`config.mk`:
```
export PLATFORM = ihp-sg13g2
export DESIGN_NAME = mk8_gpio_edge_irq
export DESIGN_NICKNAME = d
export VERILOG_FILES = /design/src/rtl/mk8_gpio_pkg.sv /design/src/rtl/mk8_gpio_debounce.sv /design/src/rtl/mk8_gpio_edge_irq.sv
export SDC_FILE = /design/constraint.sdc
export NUM_CORES = 1
export LEC_CHECK = 0
export ABC_AREA = 1
export BUFFER_PORTS_ARGS = -buffer_cell sg13g2_buf_2
export CORE_UTILIZATION = 35
export DETAILED_ROUTE_END_ITERATION = 10
export GPL_TIMING_DRIVEN = 1
export PLACE_DENSITY = 0.64
export SYNTH_ARGS = -nofsm -noshare
export SYNTH_HDL_FRONTEND = slang
export SYNTH_SLANG_ARGS = --single-unit
```
`constraint.sdc`:
```
create_clock -name clk -period 11.93 [get_ports clk]
set_input_delay 2.386 -clock clk [delete_from_list [all_inputs] [get_ports clk]]
set_output_delay 2.386 -clock clk [all_outputs]
set_load 0.05 [all_outputs]
```
`src/rtl/mk8_gpio_pkg.sv`:
```
// Shared constants for the Mk8 GPIO edge-interrupt port: register map and bus widths.
package mk8_gpio_pkg;

  localparam int unsigned BUS_W  = 32;
  localparam int unsigned ADDR_W = 3;

  localparam logic [ADDR_W-1:0] ADDR_DATA     = 3'd0;
  localparam logic [ADDR_W-1:0] ADDR_OUT      = 3'd1;
  localparam logic [ADDR_W-1:0] ADDR_IRQ_MASK = 3'd2;
  localparam logic [ADDR_W-1:0] ADDR_EDGE_CAP = 3'd3;
  localparam logic [ADDR_W-1:0] ADDR_OUT_SET  = 3'd4;
  localparam logic [ADDR_W-1:0] ADDR_OUT_CLR  = 3'd5;
  localparam logic [ADDR_W-1:0] ADDR_RISE_EN  = 3'd6;
  localparam logic [ADDR_W-1:0] ADDR_FALL_EN  = 3'd7;

  // Value returned when reading a write-only (set/clear) address.
  localparam logic [BUS_W-1:0] READBACK_WO = 32'h0;

endpackage

```
`src/rtl/mk8_gpio_debounce.sv`:
```
// One-bit input path: metastability synchroniser followed by a debounce counter
// that only accepts a new level after DEBOUNCE_CYCLES consecutive differing samples.
module mk8_gpio_debounce
  import mk8_gpio_pkg::*;
#(
  parameter int unsigned SYNC_STAGES     = 2,
  parameter int unsigned DEBOUNCE_CYCLES = 4
) (
  input  logic clk,
  input  logic reset,
  input  logic din,
  output logic stable
);

  localparam int unsigned CNT_W = $clog2(DEBOUNCE_CYCLES + 1);

  logic [SYNC_STAGES-1:0] sync_q;
  logic [CNT_W-1:0]       cnt_q;
  logic                   s;

  assign s = sync_q[SYNC_STAGES-1];

  // Counter restarts whenever the synchronised level agrees with the accepted one.
  always_ff @(posedge clk or posedge reset) begin
    if (reset) begin
      sync_q <= '0;
      cnt_q  <= '0;
      stable <= 1'b0;
    end else begin
      sync_q <= {sync_q[SYNC_STAGES-2:0], din};
      if (s == stable) begin
        cnt_q <= '0;
      end else if (cnt_q == CNT_W'(DEBOUNCE_CYCLES - 1)) begin
        stable <= s;
        cnt_q  <= '0;
      end else begin
        cnt_q <= cnt_q + CNT_W'(1);
      end
    end
  end

endmodule

```
`src/rtl/mk8_gpio_edge_irq.sv`:
```
// Avalon-MM GPIO port with debounced inputs, per-bit rise/fall edge capture
// (write-1-to-clear), set/clear output aliases and a maskable level interrupt.
module mk8_gpio_edge_irq
  import mk8_gpio_pkg::*;
#(
  parameter int unsigned DATA_WIDTH      = 32,
  parameter int unsigned SYNC_STAGES     = 2,
  parameter int unsigned DEBOUNCE_CYCLES = 4,
  parameter logic [31:0] OUT_RESET       = 32'h0
) (
  input  logic                  clk,
  input  logic                  reset,
  input  logic [2:0]            address,
  input  logic                  chipselect,
  input  logic                  write_n,
  input  logic [31:0]           writedata,
  output logic [31:0]           readdata,
  input  logic [DATA_WIDTH-1:0] in_port,
  output logic [DATA_WIDTH-1:0] out_port,
  output logic                  irq
);

  logic [DATA_WIDTH-1:0] stable;
  logic [DATA_WIDTH-1:0] stable_d_q;
  logic [DATA_WIDTH-1:0] irq_mask_q;
  logic [DATA_WIDTH-1:0] edge_cap_q;
  logic [DATA_WIDTH-1:0] rise_en_q;
  logic [DATA_WIDTH-1:0] fall_en_q;

  logic                  wr_en_c;
  logic [DATA_WIDTH-1:0] wdata_c;
  logic [DATA_WIDTH-1:0] edge_c;
  logic [DATA_WIDTH-1:0] clr_c;
  logic [BUS_W-1:0]      rd_mux_c;

  for (genvar i = 0; i < DATA_WIDTH; i++) begin : g_in
    mk8_gpio_debounce #(
      .SYNC_STAGES     (SYNC_STAGES),
      .DEBOUNCE_CYCLES (DEBOUNCE_CYCLES)
    ) u_debounce (
      .clk    (clk),
      .reset  (reset),
      .din    (in_port[i]),
      .stable (stable[i])
    );
  end

  assign wr_en_c = chipselect & ~write_n;
  assign wdata_c = writedata[DATA_WIDTH-1:0];
  assign edge_c  = (stable & ~stable_d_q & rise_en_q) | (~stable & stable_d_q & fall_en_q);
  assign clr_c   = (wr_en_c && address == ADDR_EDGE_CAP) ? wdata_c : '0;

  // Register file; a new edge takes priority over a simultaneous clear.
  always_ff @(posedge clk or posedge reset) begin
    if (reset) begin
      out_port   <= OUT_RESET[DATA_WIDTH-1:0];
      irq_mask_q <= '0;
      edge_cap_q <= '0;
      rise_en_q  <= '0;
      fall_en_q  <= '0;
      stable_d_q <= '0;
    end else begin
      stable_d_q <= stable;
      edge_cap_q <= (edge_cap_q & ~clr_c) | edge_c;
      if (wr_en_c) begin
        case (address)
          ADDR_DATA:     out_port   <= wdata_c;
          ADDR_IRQ_MASK: irq_mask_q <= wdata_c;
          ADDR_OUT_SET:  out_port   <= out_port | wdata_c;
          ADDR_OUT_CLR:  out_port   <= out_port & ~wdata_c;
          ADDR_RISE_EN:  rise_en_q  <= wdata_c;
          ADDR_FALL_EN:  fall_en_q  <= wdata_c;
          default: ;
        endcase
      end
    end
  end

  always_comb begin
    rd_mux_c = READBACK_WO;
    case (address)
      ADDR_DATA:     rd_mux_c = BUS_W'(stable);
      ADDR_OUT:      rd_mux_c = BUS_W'(out_port);
      ADDR_IRQ_MASK: rd_mux_c = BUS_W'(irq_mask_q);
      ADDR_EDGE_CAP: rd_mux_c = BUS_W'(edge_cap_q);
      ADDR_RISE_EN:  rd_mux_c = BUS_W'(rise_en_q);
      ADDR_FALL_EN:  rd_mux_c = BUS_W'(fall_en_q);
      default:       rd_mux_c = READBACK_WO;
    endcase
  end

  // Read data is refreshed every cycle, independent of chipselect.
  always_ff @(posedge clk or posedge reset) begin
    if (reset) readdata <= '0;
    else       readdata <= rd_mux_c;
  end

  assign irq = |(edge_cap_q & irq_mask_q);

endmodule

```
==> flow_summary.ini, run 1 <==
[run_status]
status = finished, final reports clean

[routing]
metal4_length_um = 1312
wl_per_cell_um = 29.28
ant_nets = 0
vias = 12700
drt-metal2-wl_um = 31620
drcViolationCount = 0
dr_wl_metal3_um = 28950
routed_wl_um = 61890
vias_per_cell = 6.009
drt_first_pass_iters = 4
dr.first_iter.drc_count = 614

[floorplan]
start_util_pct = 35.34
num_rows = 79
die_width_um = 336.2
dieHeight_um = 336.2
io_pins = 136
core_sq_um = 89870
nWellTaps = 0
dieArea_sq_um = 113000

[placement]
dp.cells = 2049
portBuffers = 135
gp_congestion = 0.4881
postPlaceCellArea_sq_um = 33350
pre_cts_ws_ps = 7343
hpwl_um = 47090

[global_route]
grt_max_degree = 9
grt_overflow = 0
antenna_found_initial = 0
grt_pass1_vias = 13220
grt_pass1_wl_um = 93990
grt_usage_pct = 7.134

[sta]
final_max_slew_viol_count = 0
whs_ps = 187.2
worst_clock_skew_ps = 8.269
tns_ps = 0
min_period_ps = 4318
drv_fanout = 0
rsz0062_at_grt = false
worst_slew_pin_slew_ps = 442.4
fmax_mhz = 231.6
setup_viol = 0
layout_worst_path_cycle_share_pct = 36.19
hold_viol = 0
setup_slack_ps = 7612
slew_headroom_pct = 82.36

[clock_tree]
cts_tree = built
clk_path_buf_depth = 3
h-tree-depth = 3
cts_sinks = 416
clkTransAtPathRegs_ps = 20
clock_latency_ps = 290
ctsResizeCount = 0
cts_root_buf = buf_16
hold_buffers = 0
cts_made_buffers = 61
cts_setup_buffers = 0

[layout]
finalCoreUtilization_pct = 40.38
area_growth_pct = 14.28
drive_gt1_share_pct = 10.12
fin_nets = 2183
final_cells = 2114
diodes = 0
design_area_sq_um = 36290

[logic_synthesis]
synth_nets = 1902
synth_xor_area_share_pct = 1.463
syn_inst = 1831
synth_comb_area_leader = simple AND/OR/NAND/NOR gates
yosysTopAreaCell = dfrbpq_1
synth_commonest_cells = dfrbpq_1, nand2_1, inv_1
synth_top_flop_cell = dfrbpq_1
netlist_area_sq_um = 31760
synth_seq_cells = 416
muxShareOfSynthArea_pct = 0
synth_compound_area_share_pct = 8.164
synthSimpleGateAreaFrac_pct = 20.37
ys_types = 24
synth_top_area_share_pct = 64.17
seq_area_frac_synth_pct = 64.17
yosys_warnings = 1
yosysMostFrequentCell = dfrbpq_1
synth.area.top_cells = dfrbpq_1, nand2_1, o21ai_1
syn_area_per_cell_sq_um = 17.34

[power_and_ir_drop]
p_leak_nw = 3566
powerDensity_nw_per_um2 = 114.9
power_mw = 4.170
ir_worst_vdd_v = 0.003043

[worst_setup_path]
arrival_ps = 4420
critPathMaxFanout = 8
startpoint_type = primary input
setup.worst_path.end_class = async pin
worstSetupPathType = in2async
crit_required_ps = 12040

[min_path]
min_path_type = reg2reg

[run]
maxCapViolCount = 0
## cell families (layout without fill, tap and decap cells)
family	Yosys count	count (layout)
AOI/OAI and AO/OA	285	285
buffers and inverters	275	558
xor gates and xnor gates	32	32
DFF	416	416
and+or+nand+nor	823	823
## metal layers
| metal | track usage (%) | vias to the layer above | share of wire [%] |
|---|---|---|---|
| Metal4 | 0.01870 | 0 | 2.1 |
| Metal5 | 0 | - | 0 |
| Metal1 | - | 6695 | - |
| Metal2 | 16.63 | 5826 | 51 |
| Metal3 | 12.23 | 181 | 47 |
## sequential cells by signal, indices dropped and copies added, names as in the netlist
name	flops
g_in.u_debounce.cnt_q	96
edge_cap_q	32
g_in.u_debounce.sync_q	64
readdata	32
fall_en_q	32
irq_mask_q	32
out_port	32
rise_en_q	32
stable_d_q	32
g_in.u_debounce.stable	32
## power by group
part	switching (mW)	internal (mW)	total [mW]
Combinational	0.328	0.202	0.530
Sequential	0.143	2.30	2.44
Clock	0.404	0.791	1.20
## critical path, cell delays in order
cell   delay [ps]
buf_2          60
inv_1         120
buf_1         200
buf_1         230
buf_1         220
buf_1         260
buf_1         250
buf_1         250
buf_1         200
buf_1         240
## layout make-up
class	count	area (sq um)
multi-input combinational	1140	9526
fill	5458	53580
timing repair buffer	276	2248
clock buffer	65	2948
inverter	217	1192
sequential	416	20380
## path summary, 6_finish.rpt
kind                                                            to                               startpoint  slack (ps)  cells past startpoint
min                        g_in[24].u_debounce.sync_q[1]$_DFF_PP0_  g_in[24].u_debounce.sync_q[0]$_DFF_PP0_         190                      0
max reg2reg                                 readdata[19]$_DFF_PP0_   g_in[19].u_debounce.stable$_DFFE_PP0P_       11190                      4
max in group clk                         fall_en_q[29]$_DFFE_PP0P_                               address[2]        7950                      9
min in group asynchronous    g_in[0].u_debounce.cnt_q[1]$_DFF_PP0_                                    reset        2420                      2
max                         g_in[30].u_debounce.cnt_q[2]$_DFF_PP0_                                    reset        7610                     10
min reg2reg                g_in[24].u_debounce.sync_q[1]$_DFF_PP0_  g_in[24].u_debounce.sync_q[0]$_DFF_PP0_         190                      0
## placed cells by master, fill, tap and decap left out, types with 5 or more instances in the layout
cell type,n
nand2_2,5
nor2_1,204
a21oi_1,115
nor2b_1,47
buf_16,65
nand2_1,387
xor2_1,31
and3_1,6
dfrbpq_1,416
nand3b_1,8
o21ai_1,166
nor3_1,70
buf_1,141
nand2b_1,38
inv_1,213
nand3_1,53
buf_2,135
Note: power is estimated with default switching activity, not from simulation.
==> inputs of run 2 (changes only) <==
==> constraint.sdc (replaced) <==
create_clock -name clk -period 4.15 [get_ports clk]
set_input_delay 0.83 -clock clk [delete_from_list [all_inputs] [get_ports clk]]
set_output_delay 0.83 -clock clk [all_outputs]
set_load 0.05 [all_outputs]
==> run 2 against run 1 <==
Via count rose by 1.8%. First-iteration DRC count rose by 7.8%. Worst setup slack got worse by 5600 ps.
==> flow_summary.ini, run 2 (synthesis gave the netlist of run 1 again) <==
[run_status]
status = finished, final reports clean

[worst_setup_path]
cpMaxStageDelayCell = nor2b_1
crit_required_ps = 4310
critPathMaxFanout = 8
worst-path-buf-inv = 4
worstSetupPathType = in2reg
crit_family = buffers and inverters
arrival_ps = 2250
setup.worst_path.end_class = flip-flop
startpoint_type = primary input
slowest_delay_ps = 370
cp_cell_sequence = buf_2, inv_4, nand3_1, nor2b_1, buf_1, buf_1, nand3_1, nand2_1, nand2_1

[layout]
fin_nets = 2181
area_growth_pct = 14.26
layout_commonest_cell = dfrbpq_1
regMostFlops = g_in.u_debounce.cnt_q
largest_reg_flops = 96
layout_common_cells = dfrbpq_1, nand2_1, inv_1, nor2_1, o21ai_1
diodes = 0
drive_gt1_share_pct = 10.23
reg_top3 = g_in.u_debounce.cnt_q: 96 flops, g_in.u_debounce.sync_q: 64 flops

[sta]
setup_viol = 0
final_max_slew_viol_count = 0
min_period_ps = 2092
fmax_mhz = 478.1
hold_viol = 0
drv_fanout = 0
slew_headroom_pct = 82.92
tns_ps = 0
layout_worst_path_cycle_share_pct = 50.40
worst_clock_skew_ps = 5.499
rsz0062_at_grt = false
worst_slew_pin_slew_ps = 428.3

[global_route]
grt_pass1_vias = 13380
grt_usage_pct = 7.291
antenna_found_initial = 0
grt_overflow = 0
grt_pass1_wl_um = 96390
grt_max_degree = 9

[routing]
wl_per_cell_um = 29.95
vias = 12930
dr.first_iter.drc_count = 662
ant_nets = 0
drt_first_pass_iters = 5
drcViolationCount = 0
vias_per_cell = 6.122
routed_wl_um = 63250

[clock_tree]
cts_sinks = 416
hold_buffers = 0
clk_path_buf_depth = 3
clkTransAtPathRegs_ps = 30
h-tree-depth = 3
cts_made_buffers = 61
cts_setup_buffers = 0
cts_tree = built
cts_root_buf = buf_16
ctsResizeCount = 0
clock_latency_ps = 280

[placement]
portBuffers = 135
hpwl_um = 48660
gp_congestion = 0.5060

[power_and_ir_drop]
p_leak_nw = 3568
ir_worst_vdd_v = 0.008321
power_mw = 12.01
powerDensity_nw_per_um2 = 331.1

[run]
maxCapViolCount = 0

[floorplan]
dieHeight_um = 336.2
nWellTaps = 0
start_util_pct = 35.34
io_pins = 136
core_sq_um = 89870
dieArea_sq_um = 113000
num_rows = 79
die_width_um = 336.2

[min_path]
min_path_type = reg2reg
## run 2: cell types whose count changed in the layout (fill, tap and decap cells not counted), sizes merged
cell	change
buf	-2
## run 2: cell type report
cell class,instances,area [sq um]
sequential,416,20380
inverter,217,1198
fill,5441,53590
multi-input combinational,1140,9526
timing repair buffer,274,2235
clock buffer,65,2948
## run 2: worst paths after layout
| path | start | end | slack [ps] | cells past startpoint |
|---|---|---|---|---|
| setup / recovery | address[1] | out_port[12]$_DFFE_PP0P_ | 2060 | 9 |
| hold / removal | g_in[19].u_debounce.sync_q[0]$_DFF_PP0_ | g_in[19].u_debounce.sync_q[1]$_DFF_PP0_ | 190 | 0 |
| setup reg to reg | g_in[19].u_debounce.stable$_DFFE_PP0P_ | readdata[19]$_DFF_PP0_ | 3420 | 4 |
| hold reg to reg | g_in[19].u_debounce.sync_q[0]$_DFF_PP0_ | g_in[19].u_debounce.sync_q[1]$_DFF_PP0_ | 190 | 0 |
| max in group asynchronous | reset | stable_d_q[24]$_DFF_PP0_ | 2230 | 7 |
| min in group asynchronous | reset | g_in[17].u_debounce.sync_q[1]$_DFF_PP0_ | 940 | 3 |
## run 2: power breakdown
group / switching [mW] / internal (mW)
Combinational: 0.967 / 0.580
Sequential: 0.423 / 6.61
Clock: 1.16 / 2.27
## run 2: metrics by stage
step	util, %	cell area, sq um	setup slack, ps	hold WS (ps)	instances
6_report	40.38	36290	2058	186.5	2112
4_1_cts	40.38	36290	2035	187.5	2112
3_5_place_dp	37.09	33340	1741	184.5	2047
5_1_grt	40.38	36290	1946	192.6	2112
3_3_place_gp	37.09	33340	1777	184.0	2047
2_1_floorplan	-	31760	1318	183.6	1831
## run 2: worst register-to-register path: stages (launching register included)
cell      delay (ps)
dfrbpq_1         230
inv_1            140
nor2_1            70
a21oi_1           70
nand3_1           90
## run 2: per-layer routing
layer / wire length, um / share of wire (%) / global-route usage, % / up-vias
Metal3: 29160 / 46 / 12.20 / 201
Metal2: 32780 / 52 / 17.38 / 6031
Metal5: 13 / 0.021 / 0 / -
Metal1: - / - / - / 6695
Metal4: 1288 / 2.0 / 0.01496 / 2
==> inputs of run 3 (changes only) <==
--- a/config.mk
+++ b/config.mk
@@ -10,7 +10,7 @@
 export CORE_UTILIZATION = 35
 export DETAILED_ROUTE_END_ITERATION = 10
 export GPL_TIMING_DRIVEN = 1
-export PLACE_DENSITY = 0.64
+export PLACE_DENSITY = 0.66
 export SYNTH_ARGS = -nofsm -noshare
 export SYNTH_HDL_FRONTEND = slang
 export SYNTH_SLANG_ARGS = --single-unit
==> constraint.sdc (replaced) <==
create_clock -name clk -period 1.9 [get_ports clk]
set_input_delay 0.38 -clock clk [delete_from_list [all_inputs] [get_ports clk]]
set_output_delay 0.38 -clock clk [all_outputs]
set_load 0.05 [all_outputs]
==> run 3 against run 2 <==
Global-route usage about the same. Utilization is 0.41 points higher. Design area is 1.0% higher. Critical endpoint is now irq. Largest cell class unchanged.
==> flow_summary.ini, run 3 (synthesis gave the netlist of run 1 again) <==
[global_route]
grt_pass1_wl_um = 96490
grt_usage_pct = 7.309
antenna_found_initial = 0
grt_pass1_vias = 13510
grt_overflow = 0
grt_max_degree = 9

[worst_setup_path]
startpoint_type = flip-flop
reg2reg_slack_ps = 1210
cp_cell_sequence = nand2_1, nand2_1, nor2_1, nand2_1, nor2_1, nand2_1, buf_2
crit_required_ps = 1520
slowest_delay_ps = 190
ff2ff_path_depth = 4
critPathMaxFanout = 3
setup.worst_path.end_class = output port
worstSetupPathType = reg2out
cpMaxStageDelayCell = dfrbpq_1
cp_common_cell = nand2_1
arrival_ps = 1180

[sta]
worst_clock_skew_ps = 4.930
tns_ps = 0
drv_fanout = 0
slew_headroom_pct = 85.25
rsz0062_at_grt = false
hold_viol = 0
worst_slew_pin_slew_ps = 369.9
final_max_slew_viol_count = 0
min_period_ps = 1561
layout_worst_path_cycle_share_pct = 82.18
setup_viol = 0
fmax_mhz = 640.5

[power_and_ir_drop]
power_mw = 26.25
p_switching_mw = 5.558
p_int_mw = 20.69
p_leak_nw = 3545
powerDensity_nw_per_um2 = 716.2
ir_worst_vdd_v = 0.01776
p_seq_share_pct = 58.5
combinationalPowerShare_pct = 12.9
p_clk_share_pct = 28.6
power.share.switching_pct = 21.17

[layout]
drive_gt1_share_pct = 11.19
seqCellArea_sq_um = 20380
largest_reg_flops = 96
layout_common_cells = dfrbpq_1, nand2_1, inv_1, nor2_1, o21ai_1
layout_commonest_cell = dfrbpq_1
fin_nets = 2214
nFillCells = 5463
regMostFlops = g_in.u_debounce.cnt_q
reg_top3 = g_in.u_debounce.cnt_q: 96 flops, g_in.u_debounce.sync_q: 64 flops
multi_input_area_sq_um = 9526
diodes = 0
area_growth_pct = 15.41

[clock_tree]
clock_latency_ps = 290
cts_tree = built
cts_root_buf = buf_16
cts_sinks = 416
hold_buffers = 0
cts_setup_buffers = 0
ctsResizeCount = 0
h-tree-depth = 3
clkTransAtPathRegs_ps = 20
cts_made_buffers = 61
clk_path_buf_depth = 3

[min_path]
min_path_cells = 1
min_path_type = in2reg

[routing]
drt-metal2-wl_um = 32600
routed_wl_um = 63450
dr_wl_metal3_um = 29330
vias_per_cell = 6.069
drt_first_pass_iters = 5
wl_per_cell_um = 29.58
vias = 13020
ant_nets = 0
drcViolationCount = 0
dr.first_iter.drc_count = 648
metal4_length_um = 1506

[floorplan]
die_width_um = 336.2
core_sq_um = 89870
start_util_pct = 35.34
dieArea_sq_um = 113000
io_pins = 136
num_rows = 79
nWellTaps = 0
dieHeight_um = 336.2

[placement]
gp_congestion = 0.4921
portBuffers = 135
hpwl_um = 49060

[run_status]
status = finished, final reports clean

[run]
maxCapViolCount = 0
run 3: changes by cell type in the layout (fill, tap and decap cells not counted):
cell and change:
inv_8 +1, buf_8 +4, buf_2 +17, buf_1 +9
inv_4 -1, buf_4 +3
run 3: area by class of cell:
class | count | share of cell area (%)
timing repair buffer | 307 | 7.074
sequential | 416 | 55.60
inverter | 217 | 3.287
clock buffer | 65 | 8.045
multi-input combinational | 1140 | 25.99
run 3: stage by stage:
stage	setup slack [ps]	hold WS, ps	util, %	cell area [sq um]	cells
3_3_place_gp	284.1	184.7	37.50	33700	2080
3_5_place_dp	262.2	184.2	37.50	33700	2080
2_1_floorplan	398.0	183.6	-	31770	1831
4_1_cts	250.2	121.5	40.78	36650	2145
6_report	338.6	179.9	40.78	36650	2145
5_1_grt	184.9	114.0	40.78	36650	2145
run 3: worst max-delay path, delay by kind of cell (launching register included):
| family | cells | cell delay, ps |
|---|---|---|
| buffers and inverters | 1 | 170 |
| DFF | 1 | 190 |
| and+or+nand+nor | 6 | 530 |
run 3: path summary, 6_finish.rpt:
kind | from | endpoint
max in group asynchronous | reset | stable_d_q[16]$_DFF_PP0_
hold reg to reg | g_in[0].u_debounce.sync_q[0]$_DFF_PP0_ | g_in[0].u_debounce.sync_q[1]$_DFF_PP0_
setup reg to reg | g_in[19].u_debounce.stable$_DFFE_PP0P_ | readdata[19]$_DFF_PP0_
setup / recovery | edge_cap_q[6]$_DFF_PP0_ | irq
min in group asynchronous | reset | rise_en_q[15]$_DFFE_PP0P_
hold / removal | in_port[27] | g_in[27].u_debounce.sync_q[0]$_DFF_PP0_
run 3: power groups by stage:
stage	Sequential, mW	Combinational [mW]	Clock (mW)
CTS	15.4	3.42	7.57
global placement	15.4	3.29	0
global route	15.5	3.81	7.87
detailed placement	15.4	3.38	0
finish	15.3	3.39	7.52
floorplan	15.6	2.00	0
run 3: layer usage:
metal	vias to the layer above	part of all wire (%)	track usage (%)
Metal5	-	0.027	0
Metal2	6031	51	17.33
Metal4	4	2.4	0
Metal3	223	46	12.32
Metal1	6761	-	-
